[config.mk]
export PLATFORM = asap7
export DESIGN_NAME = source_bus_serializer
export DESIGN_NICKNAME = d
export VERILOG_FILES = /design/src/rtl/source_bus_serializer.sv
export SDC_FILE = /design/constraint.sdc
export NUM_CORES = 1
export LEC_CHECK = 0
export BUFFER_PORTS_ARGS = -buffer_cell BUFx2_ASAP7_75t_R
export CAP_MARGIN = 20
export CORE_UTILIZATION = 25
export CORNER = WC
export DETAILED_ROUTE_END_ITERATION = 7
export GPL_TIMING_DRIVEN = 0
export MAX_ROUTING_LAYER = M5
export PLACE_DENSITY = 0.53
export SLEW_MARGIN = 40
export SYNTH_ARGS = -nofsm -noshare
export SYNTH_HDL_FRONTEND = slang
export SYNTH_SLANG_ARGS = --single-unit
[constraint.sdc]
# times in ps, capacitances in fF
create_clock -name clk -period 460 [get_ports clk]
set_input_delay 23 -clock clk [delete_from_list [all_inputs] [get_ports clk]]
set_output_delay 23 -clock clk [all_outputs]
set_load 10 [all_outputs]
[src/rtl/source_bus_serializer.sv]
// source_bus_serializer
// Transmit end of the narrow source/sink link. A parallel word is accepted,
// then presented on source_bus one BUS_WIDTH-bit beat at a time, LSB beat
// first, under bus_valid/bus_ready flow control. A new word can be taken on
// the cycle the last beat is accepted, so back-to-back words have no bubble.
module source_bus_serializer #(
   parameter int DATA_WIDTH = 8,
   parameter int BUS_WIDTH  = 2
) (
   input  logic                  clk,
   input  logic                  rst,
   input  logic [DATA_WIDTH-1:0] in_data,
   input  logic                  in_valid,
   output logic                  in_ready,
   output logic [BUS_WIDTH-1:0]  source_bus,
   output logic                  bus_valid,
   output logic                  bus_last,
   input  logic                  bus_ready,
   output logic                  busy
);

   localparam int BEATS = DATA_WIDTH / BUS_WIDTH;
   localparam int CNT_W = (BEATS > 1) ? $clog2(BEATS) : 1;
   localparam logic [CNT_W-1:0] LAST_CNT = CNT_W'(BEATS - 1);

   localparam logic [0:0] IDLE = 1'b0;
   localparam logic [0:0] SEND = 1'b1;

   logic [0:0]            state;
   logic [DATA_WIDTH-1:0] shift_reg;
   logic [CNT_W-1:0]      counter;
   logic                  last_q;
   logic [CNT_W-1:0]      next_cnt;

   assign next_cnt = counter + 1'b1;

   // Outputs come straight from flops; only in_ready looks at live inputs.
   assign source_bus = shift_reg[BUS_WIDTH-1:0];
   assign bus_valid  = (state == SEND);
   assign bus_last   = last_q;
   assign busy       = bus_valid;
   assign in_ready   = (state == IDLE) | ((state == SEND) & last_q & bus_ready);

   // Word load, per-beat shift/count, and back-to-back reload on the last beat.
   always_ff @(posedge clk or posedge rst) begin
      if (rst) begin
         state     <= IDLE;
         shift_reg <= '0;
         counter   <= '0;
         last_q    <= 1'b0;
      end else begin
         case (state)
            IDLE: begin
               if (in_valid) begin
                  shift_reg <= in_data;
                  counter   <= '0;
                  last_q    <= (LAST_CNT == '0);
                  state     <= SEND;
               end
            end
            SEND: begin
               if (bus_ready) begin
                  if (last_q) begin
                     if (in_valid) begin
                        // Reload in the same cycle so the next word follows without a gap.
                        shift_reg <= in_data;
                        counter   <= '0;
                        last_q    <= (LAST_CNT == '0);
                     end else begin
                        // Shifting out the final beat leaves the bus at zero while idle.
                        shift_reg <= shift_reg >> BUS_WIDTH;
                        counter   <= '0;
                        last_q    <= 1'b0;
                        state     <= IDLE;
                     end
                  end else begin
                     shift_reg <= shift_reg >> BUS_WIDTH;
                     counter   <= next_cnt;
                     last_q    <= (next_cnt == LAST_CNT);
                  end
               end
            end
            default: begin
               state <= IDLE;
            end
         endcase
      end
   end

endmodule
Yosys cells after proc, flatten, opt, wreduce, memory -nomap -nowiden

Cells that the tools add are included.

Bits in registers: 12

Multiplexer cells: 17
Reductions and logical operators: 1
Add/subtract/negate cells: 1
Equality and inequality tests: 3
Bitwise gates (word level): 4

Operators with widths:

| cell                                         | number |
|---|---|
| two-way mux 8 bit                            | 4 |
| case mux 8 bit (2 select lines)              | 1 |
| two-way mux 1 bit                            | 6 |
| two-way mux 2 bit                            | 3 |
| != test 2 bit (second input constant)        | 2 |
| case mux 1 bit (2 select lines)              | 2 |
| case mux 2 bit (2 select lines)              | 1 |
| adder 2 x 1 -> 2 bit (second input constant) | 1 |
| bitwise AND 1 bit                            | 2 |
| == test 2 bit (second input constant)        | 1 |
| AND reduction 2 bit                          | 1 |
| inverter 1 bit                               | 1 |
| OR 1 bit                                     | 1 |

Logic depth before layout (Yosys ltp)

Gate-level depths: netlist (run 1).

Word-level depth: 5
Gate-level depth with buffers: 5
Mapped depth without buffers: 4

Worst setup path before layout (run 1)

No wires, ideal clock.

Path type: register to register
Start point: register state (netlist: bus_valid)
End point: register shift_reg[2]
Data required time: 421.3 ps
Cell stages (with the launch flop): 6
Slack: 98.3 ps
Period minus slack after synthesis: 361.7 ps
Arrival time: 322.9 ps
Library setup time: 38.7 ps
Buffers on the path: 1
Path through: DFFASRHQNx1 -> INVx3 -> AOI21x1 -> BUFx6f -> AO221x1 -> OAI21x1

Longest elaborated chain between the ends: 3

RTL lines:

| what                          | line | source |
|---|---|---|
| from (decl)                   | 29   | `logic [0:0] state;` |
| from (signal assigned)        | 47   | `state <= IDLE;` |
| from (signal assigned)        | 58   | `state <= SEND;` |
| from (signal assigned)        | 74   | `state <= IDLE;` |
| inverter 1 bit                | -    |  |
| != test 2 bit (no line)       | -    |  |
| AND reduction 2 bit (no line) | -    |  |
| to (signal assigned)          | 55   | `shift_reg <= in_data;` |
| to (signal assigned)          | 66   | `shift_reg <= in_data;` |
| to (signal assigned)          | 71   | `shift_reg <= shift_reg >> BUS_WIDTH;` |
| to (decl)                     | 30   | `logic [DATA_WIDTH-1:0] shift_reg;` |

Several ways; a longest one is shown, not always the timed one.
A chain may end at the register's enable or synchronous reset.

Worst setup path after layout (run 1)

Start point: register state (netlist: bus_valid)
End point: output in_ready

Longest elaborated chain between the ends: 3

RTL lines:

| what                           | line | source |
|---|---|---|
| bitwise AND 1 bit (2 in a row) | 42   | `assign in_ready = (state == IDLE) \| ((state == SEND) & last_q & bus_ready);` |
| OR 1 bit (*)                   | 42   |  |
| to (decl)                      | 14   | `output logic in_ready,` |

Mark *: on every way between the ends. The rest lies on a longest branch, timed or not.

==> flow_summary.toml, run 1 <==
[outcome]
status = "completed"

[global_route]
grt_pass1_vias = 662
gr-usage-all-layers = 0.0443
grt_max_degree = 13
grt_overflow = 0
grt_first_pass_wirelength_um = 287

[setup_path]
cp_data_required_time_ps = 437
cp_common_cell = "BUFx2"
arrival_ps = 332
worst_path_largest_cell_delay_ps = 138
crit_chain = "AO21x1, BUFx2, BUFx2"
rrSetupSlack_ps = 110
critPathMaxFanout = 6
criticalPathCategory = "reg -> out"
critPathCaptureType = "primary output"
cp_slowest_cell = "DFFASRHQNx1"
start_kind = "register"

[timing]
hold_viol = 0
timing.fmax_mhz = 2820
rsz0062_at_grt = "no"
fin_crit_ps = 355
tns_ps = 0
relSlewSlack = 0.499
fin_crit_sh = 0.772
max_slew.worst_pin.slew_ps = 160
maxSlewViolCount = 0
setup_violations = 0
final.setup_skew_ps = 4.65

[synthesis]
ys_ff_latch = 12
ys_top_cells_by_area = "DFFASRHQNx1 47%, OA21x2 5.3%, AO21x1 4.5%"
ys_types = 23
synthCells = 66
yosysTopAreaCell = "DFFASRHQNx1"
syn_area_per_cell_um2 = 0.146
ys_warn_count = 1
seq_area_frac_synth = 0.473
synth_top_area_share = 0.473
synth_area_um2 = 9.62

[placed_design]
numPortBuffers = 17
gp_congestion = 0.517
place_area_um2 = 12.6
hpwlAfterDp_um = 131

[drt]
vias_per_cell = 4.89
via_count = 729
drc = 0
wl_per_cell_um = 1.14
dr.pass1.iters = 3
drt_iter0_markers = 12
ant_nets = 0
wirelength_um = 170

[power]
p_leak_nw = 124
max-vdd-ir-drop_mv = 1.96
power_density_nw_per_um2 = 10500
report.power.total_mw = 0.142

[layout]
final_area_um2 = 13.5
nets = 118
drive_gt1_frac = 0.467
layout_common_cells = "31 x BUFx2, 12 x DFFASRHQNx1, 12 x TIEHIx1"
n_antenna_cell = 0
multi_input_area_um2 = 3.82
largest_reg_flops = 8
n_fill_cell = 187
regArea_um2 = 4.55
areaGrowthSynthToFinish_pct = 40.6
layout_commonest_cell = "BUFx2"

[floorplan]
initial_core_util = 0.263
coreArea_um2 = 36.6
fp.dieW_um = 8.20
std_cell_rows = 22
io_pins = 18
die_area_um2 = 67.3
die_h_um = 8.20

[clock_tree]
clock_latency_ps = 61
clock-sinks = 12
path_clk_slew_ps = 37
cts_tree = "done"
cts-root-buf = "BUFx2"
ctsLongestPathBuffers = 2
cts_buffers = 3
htree_levels = 1

[flow_run]
cap_violations = 0

[hold_path]
min_path_type = "in -> reg"
layer usage:
| layer | wire length [µm] | track usage | vias to the layer above | share of wire |
|---|---|---|---|---|
| M1 | - | - | 285 | - |
| M2 | 80 | 0.0831 | 394 | 0.47 |
| M3 | 75 | 0.0567 | 39 | 0.44 |
| M4 | 10 | 0.0203 | 11 | 0.059 |
| M5 | 4 | 0.00773 | 0 | 0.024 |
| M6 | 0 | - | 0 | 0 |
| M7 | 0 | - | - | 0 |
layout make-up:
class,instances,share of cell area
plain buffers,7,0.0496
clock buffers,4,0.0291
inverters,11,0.0399
multi-input cells,35,0.282
flip-flops and latches,12,0.336
well taps,44,0.0948
tie cells,12,0.0388
repair buffers,24,0.129
synth_stat cells (all sizes together):
master,n
DFFASRHQN,12
INV,11
BUF,7
AO21,6
NAND2,5
OA21,5
AND2,3
AO221,3
AOI22,3
AO22,2
NOR2,2
AND3,1
AND4,1
AND5,1
AO32,1
AOI21,1
OAI21,1
TIEHI,1
through the flow:
stage / hold WS [ps] / util / instances / setup WS, ps
floorplan: 25.9 / - / 77 / 98.3
global placement: 57.8 / 0.345 / 138 / 115
detailed placement: 58.2 / 0.345 / 138 / 116
CTS: 10.3 / 0.370 / 149 / 103
global route: 7.40 / 0.370 / 149 / 93.3
finish: 11.7 / 0.370 / 149 / 105
cells by family (layout without fill, tap and decap cells):
logic type,Yosys count,count (layout),synth area share
and+or+nand+nor,13,13,0.130
DFF,12,12,0.473
buffers and inverters,18,46,0.126
AOI/OAI and AO/OA,22,22,0.267
other,1,12,0.00455
critical path: cells and delay by family (launching register included):
family / cells / cell delay [ps]
compound gates: 1 / 47
buf+inv: 2 / 86
flops: 1 / 138
path summary, 6_finish.rpt:
check | depth (start not counted) | end | start
setup / recovery | 3 | in_ready | bus_valid$_DFF_PP0_
hold / removal | 3 | shift_reg[6]$_DFFE_PP0P_ | in_data[6]
setup reg to reg | 5 | counter[1]$_DFFE_PP0P_ | bus_valid$_DFF_PP0_
hold reg to reg | 1 | shift_reg[4]$_DFFE_PP0P_ | shift_reg[4]$_DFFE_PP0P_
max in group asynchronous | 3 | shift_reg[2]$_DFFE_PP0P_ | rst
min in group asynchronous | 3 | shift_reg[6]$_DFFE_PP0P_ | rst
power breakdown:
group | switching [mW] | internal, mW
logic | 0.0422 | 0.0335
registers | 0.00838 | 0.0387
clock network | 0.00814 | 0.0109
total | 0.0588 | 0.0831
repair_timing:
| action | CTS | global route |
|---|---|---|
| resized for setup | 0 | 0 |
| setup buffers | 0 | 0 |
| endpoints found under the hold margin | 18 | 0 |
| hold buffers | 7 | 0 |
No activity file was read; power rests on OpenSTA's default activity.
==> run 2: changes to the inputs <==
==> constraint.sdc (replaced) <==
# times in ps, capacitances in fF
create_clock -name clk -period 352 [get_ports clk]
set_input_delay 17.6 -clock clk [delete_from_list [all_inputs] [get_ports clk]]
set_output_delay 17.6 -clock clk [all_outputs]
set_load 10 [all_outputs]
==> run 2 against run 1 <==
  * Global-route usage about the same
  * Cell count is 0.67% higher
  * Sequential share of layout area shrank 0.18 points
  * Wire length is 2.4% higher
  * Largest cell class unchanged
==> flow_summary.toml, run 2 (synthesis results as in run 1) <==
[timing]
hold_viol = 0
timing.fmax_mhz = 2900
rsz0062_at_grt = "no"
maxSlewViolCount = 0
final.setup_skew_ps = 5.82
tns_ps = 0
setup_violations = 0
max_slew.worst_pin.slew_ps = 157
fin_crit_sh = 0.979
fin_crit_ps = 345
relSlewSlack = 0.509

[drt]
wirelength_um = 174
ant_nets = 0
routed-wl-m4_um = 15
detail_route.wirelength.m2_um = 66
wl_m3_um = 83
dr.pass1.iters = 4
drc = 0
vias_per_cell = 4.80
drt_iter0_markers = 12
wl_per_cell_um = 1.16
via_count = 720

[setup_path]
arrival_ps = 327
start_kind = "register"
cp_data_required_time_ps = 334
critPathCaptureType = "primary output"
r2r_cells = 5
criticalPathCategory = "reg -> out"
critPathMaxFanout = 5

[clock_tree]
cts-root-buf = "BUFx2"
cts_buffers = 3
clock_latency_ps = 61
ctsLongestPathBuffers = 2
clock-sinks = 12
cts_tree = "done"
path_clk_slew_ps = 38
htree_levels = 1
cts_resized = 0

[placed_design]
hpwlAfterDp_um = 134
dp_cells = 138
numPortBuffers = 17
place_area_um2 = 12.6
gp_congestion = 0.536

[floorplan]
io_pins = 18
coreArea_um2 = 36.6
die_h_um = 8.20
die_area_um2 = 67.3
fp.dieW_um = 8.20
std_cell_rows = 22
initial_core_util = 0.263

[power]
switching_share = 0.414
seq_power_share = 0.329
power_density_nw_per_um2 = 13700
p_switching_mw = 0.0770
p_int_mw = 0.109
clockPowerShare = 0.133
p_leak_nw = 126
combPwrFrac = 0.538
report.power.total_mw = 0.186
max-vdd-ir-drop_mv = 2.28

[hold_path]
holdPathStages = 3
min_path_type = "in -> reg"

[flow_run]
cap_violations = 0

[layout]
largest_reg_flops = 8
drive_gt1_frac = 0.472
nets = 119
n_fill_cell = 187
n_antenna_cell = 0
layout_commonest_cell = "BUFx2"
utilization = 0.372
areaGrowthSynthToFinish_pct = 41.4
layout_common_cells = "32 x BUFx2, 12 x DFFASRHQNx1, 12 x TIEHIx1"
final_area_um2 = 13.6
fin_cells = 150

[global_route]
grt_pass1_vias = 684
grt_first_pass_wirelength_um = 288
grt_overflow = 0
grt_max_degree = 13
gr-usage-all-layers = 0.0447

[outcome]
status = "completed"
## run 2: cell types whose count changed in the layout (fill, tap and decap cells not counted)
cell   before  now
BUFx2      31   32
## run 2: power by group through the flow
stage          Combinational [mW]  Clock, mW  Sequential (mW)
6_report                    0.100     0.0248           0.0612
5_1_grt                     0.104     0.0259           0.0621
4_1_cts                    0.0999     0.0251           0.0616
3_5_place_dp               0.0986          0           0.0625
3_3_place_gp               0.0980          0           0.0623
2_1_floorplan              0.0850          0           0.0611
## run 2: worst max-delay path: stages (launching register included)
cell and delay, ps:
DFFASRHQNx1 120, INVx3 29, AO21x1 30, BUFx2 29
BUFx2 58
## run 2: repair_timing
item / in CTS / in global routing
setup buffers: 0 / 1
endpoints found under the hold margin: 18 / 0
hold buffers: 7 / 0
setup endpoints to repair: 0 / 4
## run 2: metal layers
| metal | vias up | share of wire | GRT usage |
|---|---|---|---|
| M1 | 287 | - | - |
| M2 | 378 | 0.38 | 0.0676 |
| M3 | 40 | 0.48 | 0.0667 |
| M4 | 15 | 0.086 | 0.0227 |
| M5 | 0 | 0.046 | 0.0116 |
| M6 | 0 | 0 | - |
| M7 | - | 0 | - |
## run 2: path summary, 6_finish.rpt
| path | endpoint | slack, ps | from |
|---|---|---|---|
| worst max register to register | counter[1]$_DFFE_PP0P_ | 16 | bus_valid$_DFF_PP0_ |
| min in group asynchronous | counter[1]$_DFFE_PP0P_ | 13 | rst |
| worst min-delay path | shift_reg[7]$_DFFE_PP0P_ | 6 | in_data[7] |
| worst max-delay path | in_ready | 7 | bus_last$_DFFE_PP0P_ |
| worst min register to register | shift_reg[4]$_DFFE_PP0P_ | 80 | shift_reg[4]$_DFFE_PP0P_ |
| max in group asynchronous | shift_reg[0]$_DFFE_PP0P_ | 298 | rst |
## run 2: area by class of cell
| class | instances | area, µm² | area share |
|---|---|---|---|
| multi-input combinational | 35 | 3.82 | 0.281 |
| timing repair buffer | 25 | 1.82 | 0.134 |
| tap | 44 | 1.28 | 0.0943 |
| inverter | 11 | 0.539 | 0.0397 |
| clock buffer | 4 | 0.394 | 0.0289 |
| buffer | 7 | 0.671 | 0.0493 |
| tie | 12 | 0.525 | 0.0386 |
| sequential | 12 | 4.55 | 0.334 |
## run 2: metrics by stage
step | worst slack, ps | hold WS [ps]
2_1_floorplan | -3.25 | 20.5
3_3_place_gp | 6.42 | 52.4
3_5_place_dp | 6.76 | 52.8
4_1_cts | 0.314 | 4.83
5_1_grt | 0.124 | 2.85
6_report | 7.49 | 5.51
==> run 3: changes to the inputs <==
==> constraint.sdc (replaced) <==
# times in ps, capacitances in fF
create_clock -name clk -period 352 [get_ports clk]
set_input_delay 52.8 -clock clk [delete_from_list [all_inputs] [get_ports clk]]
set_output_delay 52.8 -clock clk [all_outputs]
set_load 10 [all_outputs]
==> run 3 against run 2 <==
  * Worst setup slack worse by 1.6 ps
  * Clock skew fell by 0.078 ps
  * Design area is 0.11% lower
  * Sequential power down 1%
  * Wire length unchanged
  * Power up 2.6%
  * Non-clock buffer count fell by 3
  * Largest power group unchanged
  * Highest routed layer unchanged
==> flow_summary.toml, run 3 (synthesis results as in run 1) <==
[layout]
layout_commonest_cell = "BUFx2"
areaGrowthSynthToFinish_pct = 41.2
layout_common_cells = "25 x BUFx2, 12 x DFFASRHQNx1, 12 x TIEHIx1"
final_area_um2 = 13.6
largest_reg_flops = 8
n_antenna_cell = 0
nets = 116
utilization = 0.372
drive_gt1_frac = 0.456

[power]
p_leak_nw = 131
report.power.total_mw = 0.191
power_density_nw_per_um2 = 14100
max-vdd-ir-drop_mv = 2.21

[drt]
dr.pass1.iters = 3
vias_per_cell = 4.79
via_count = 704
ant_nets = 0
drt_iter0_markers = 10
detail_route.wirelength.m2_um = 69
routed-wl-m4_um = 16
wirelength_um = 174
drc = 0
wl_per_cell_um = 1.18
wl_m3_um = 80

[flow_run]
cap_violations = 0

[clock_tree]
cts_tree = "done"
path_clk_slew_ps = 37
ctsLongestPathBuffers = 2
cts-root-buf = "BUFx2"
clock-sinks = 12
htree_levels = 1
clock_latency_ps = 61
hold_buffers = 0
cts_buffers = 3

[global_route]
grt_overflow = 0
gr-usage-all-layers = 0.0443
grt_pass1_vias = 679
grt_first_pass_wirelength_um = 285
grt_max_degree = 13

[floorplan]
initial_core_util = 0.263
die_h_um = 8.20
std_cell_rows = 22
die_area_um2 = 67.3
fp.dieW_um = 8.20
io_pins = 18
coreArea_um2 = 36.6

[placed_design]
numPortBuffers = 17
hpwlAfterDp_um = 134
place_area_um2 = 12.6
gp_congestion = 0.536

[hold_path]
hp-start = "in_data[6]"
min_path_type = "in -> reg"

[setup_path]
criticalPathCategory = "reg -> reg"
crit_start = "bus_valid$_DFF_PP0_"
start_kind = "register"
cp_slowest_cell = "DFFASRHQNx1"
r2r-start = "bus_valid$_DFF_PP0_"
critPathCaptureType = "register"
cp_common_cell = "BUFx3"
worst_path_largest_cell_delay_ps = 121
critPathMaxFanout = 7
crit_chain = "BUFx3, AND2x4, AOI21x1, BUFx6f, AO32x1, BUFx3"
cp_data_required_time_ps = 386
arrival_ps = 380

[timing]
maxSlewViolCount = 0
final.setup_skew_ps = 5.75
fin_crit_sh = 0.983
hold_ws_ps = 15.0
max_slew.worst_pin.slew_ps = 157
timing.fmax_mhz = 2890
hold_viol = 0
setup_violations = 0
fin_crit_ps = 346
rsz0062_at_grt = "yes"
tns_ps = 0
relSlewSlack = 0.509

[outcome]
status = "completed"
[run 3: changes by cell type in the layout (fill, tap and decap cells not counted), sizes merged]
cell,change
BUF,-3
[run 3: critical path: cells and delay by family (launching register included)]
kind	cells	cell delay (ps)
simple gates	1	30
flops	1	121
buf+inv	3	107
compound gates	2	61
[run 3: per-layer routing]
| layer | vias to the layer above | GRT usage | share of wire |
|---|---|---|---|
| M1 | 281 | - | - |
| M2 | 368 | 0.0687 | 0.40 |
| M4 | 15 | 0.0215 | 0.092 |
| M5 | 0 | 0.0103 | 0.040 |
| M3 | 40 | 0.0663 | 0.46 |
| M7 | - | - | 0 |
| M6 | 0 | - | 0 |
[run 3: per-stage QoR]
step           worst slack [ps]  instances
5_1_grt                   -3.01        147
4_1_cts                   -1.51        145
2_1_floorplan             -3.25         77
3_3_place_gp               6.42        138
3_5_place_dp               6.76        138
6_report                   5.94        147
[run 3: path summary, 6_finish.rpt]
| check | end | slack (ps) | depth (start not counted) |
|---|---|---|---|
| min in group asynchronous | counter[1]$_DFFE_PP0P_ | 22 | 2 |
| hold / removal | shift_reg[6]$_DFFE_PP0P_ | 15 | 2 |
| max in group asynchronous | shift_reg[0]$_DFFE_PP0P_ | 289 | 2 |
| setup reg to reg | counter[1]$_DFFE_PP0P_ | 6 | 6 |
| hold reg to reg | shift_reg[4]$_DFFE_PP0P_ | 80 | 1 |
| setup / recovery | counter[1]$_DFFE_PP0P_ | 6 | 6 |
[run 3: timing repair]
item	CTS	global route
resized for setup	5	1
setup buffers	3	3
pin swaps	1	0
endpoints found under the setup margin	3	4
[run 3: area by class of cell]
| cell class | instances | area (µm²) |
|---|---|---|
| well taps | 44 | 1.28 |
| clock buffers | 4 | 0.394 |
| repair buffers | 23 | 1.88 |
| plain buffers | 6 | 0.598 |
| multi-input cells | 35 | 3.82 |
| tie cells | 12 | 0.525 |
| flip-flops and latches | 12 | 4.55 |
| inverters | 11 | 0.539 |
| fillers | 193 | 23.0 |
[run 3: report_power, final]
part	leakage [nW]	internal, mW	switching, mW
combinational	96.5	0.0482	0.0576
clock	6.13	0.0142	0.0105
sequential	28.4	0.0506	0.00978
total	131	0.113	0.0779
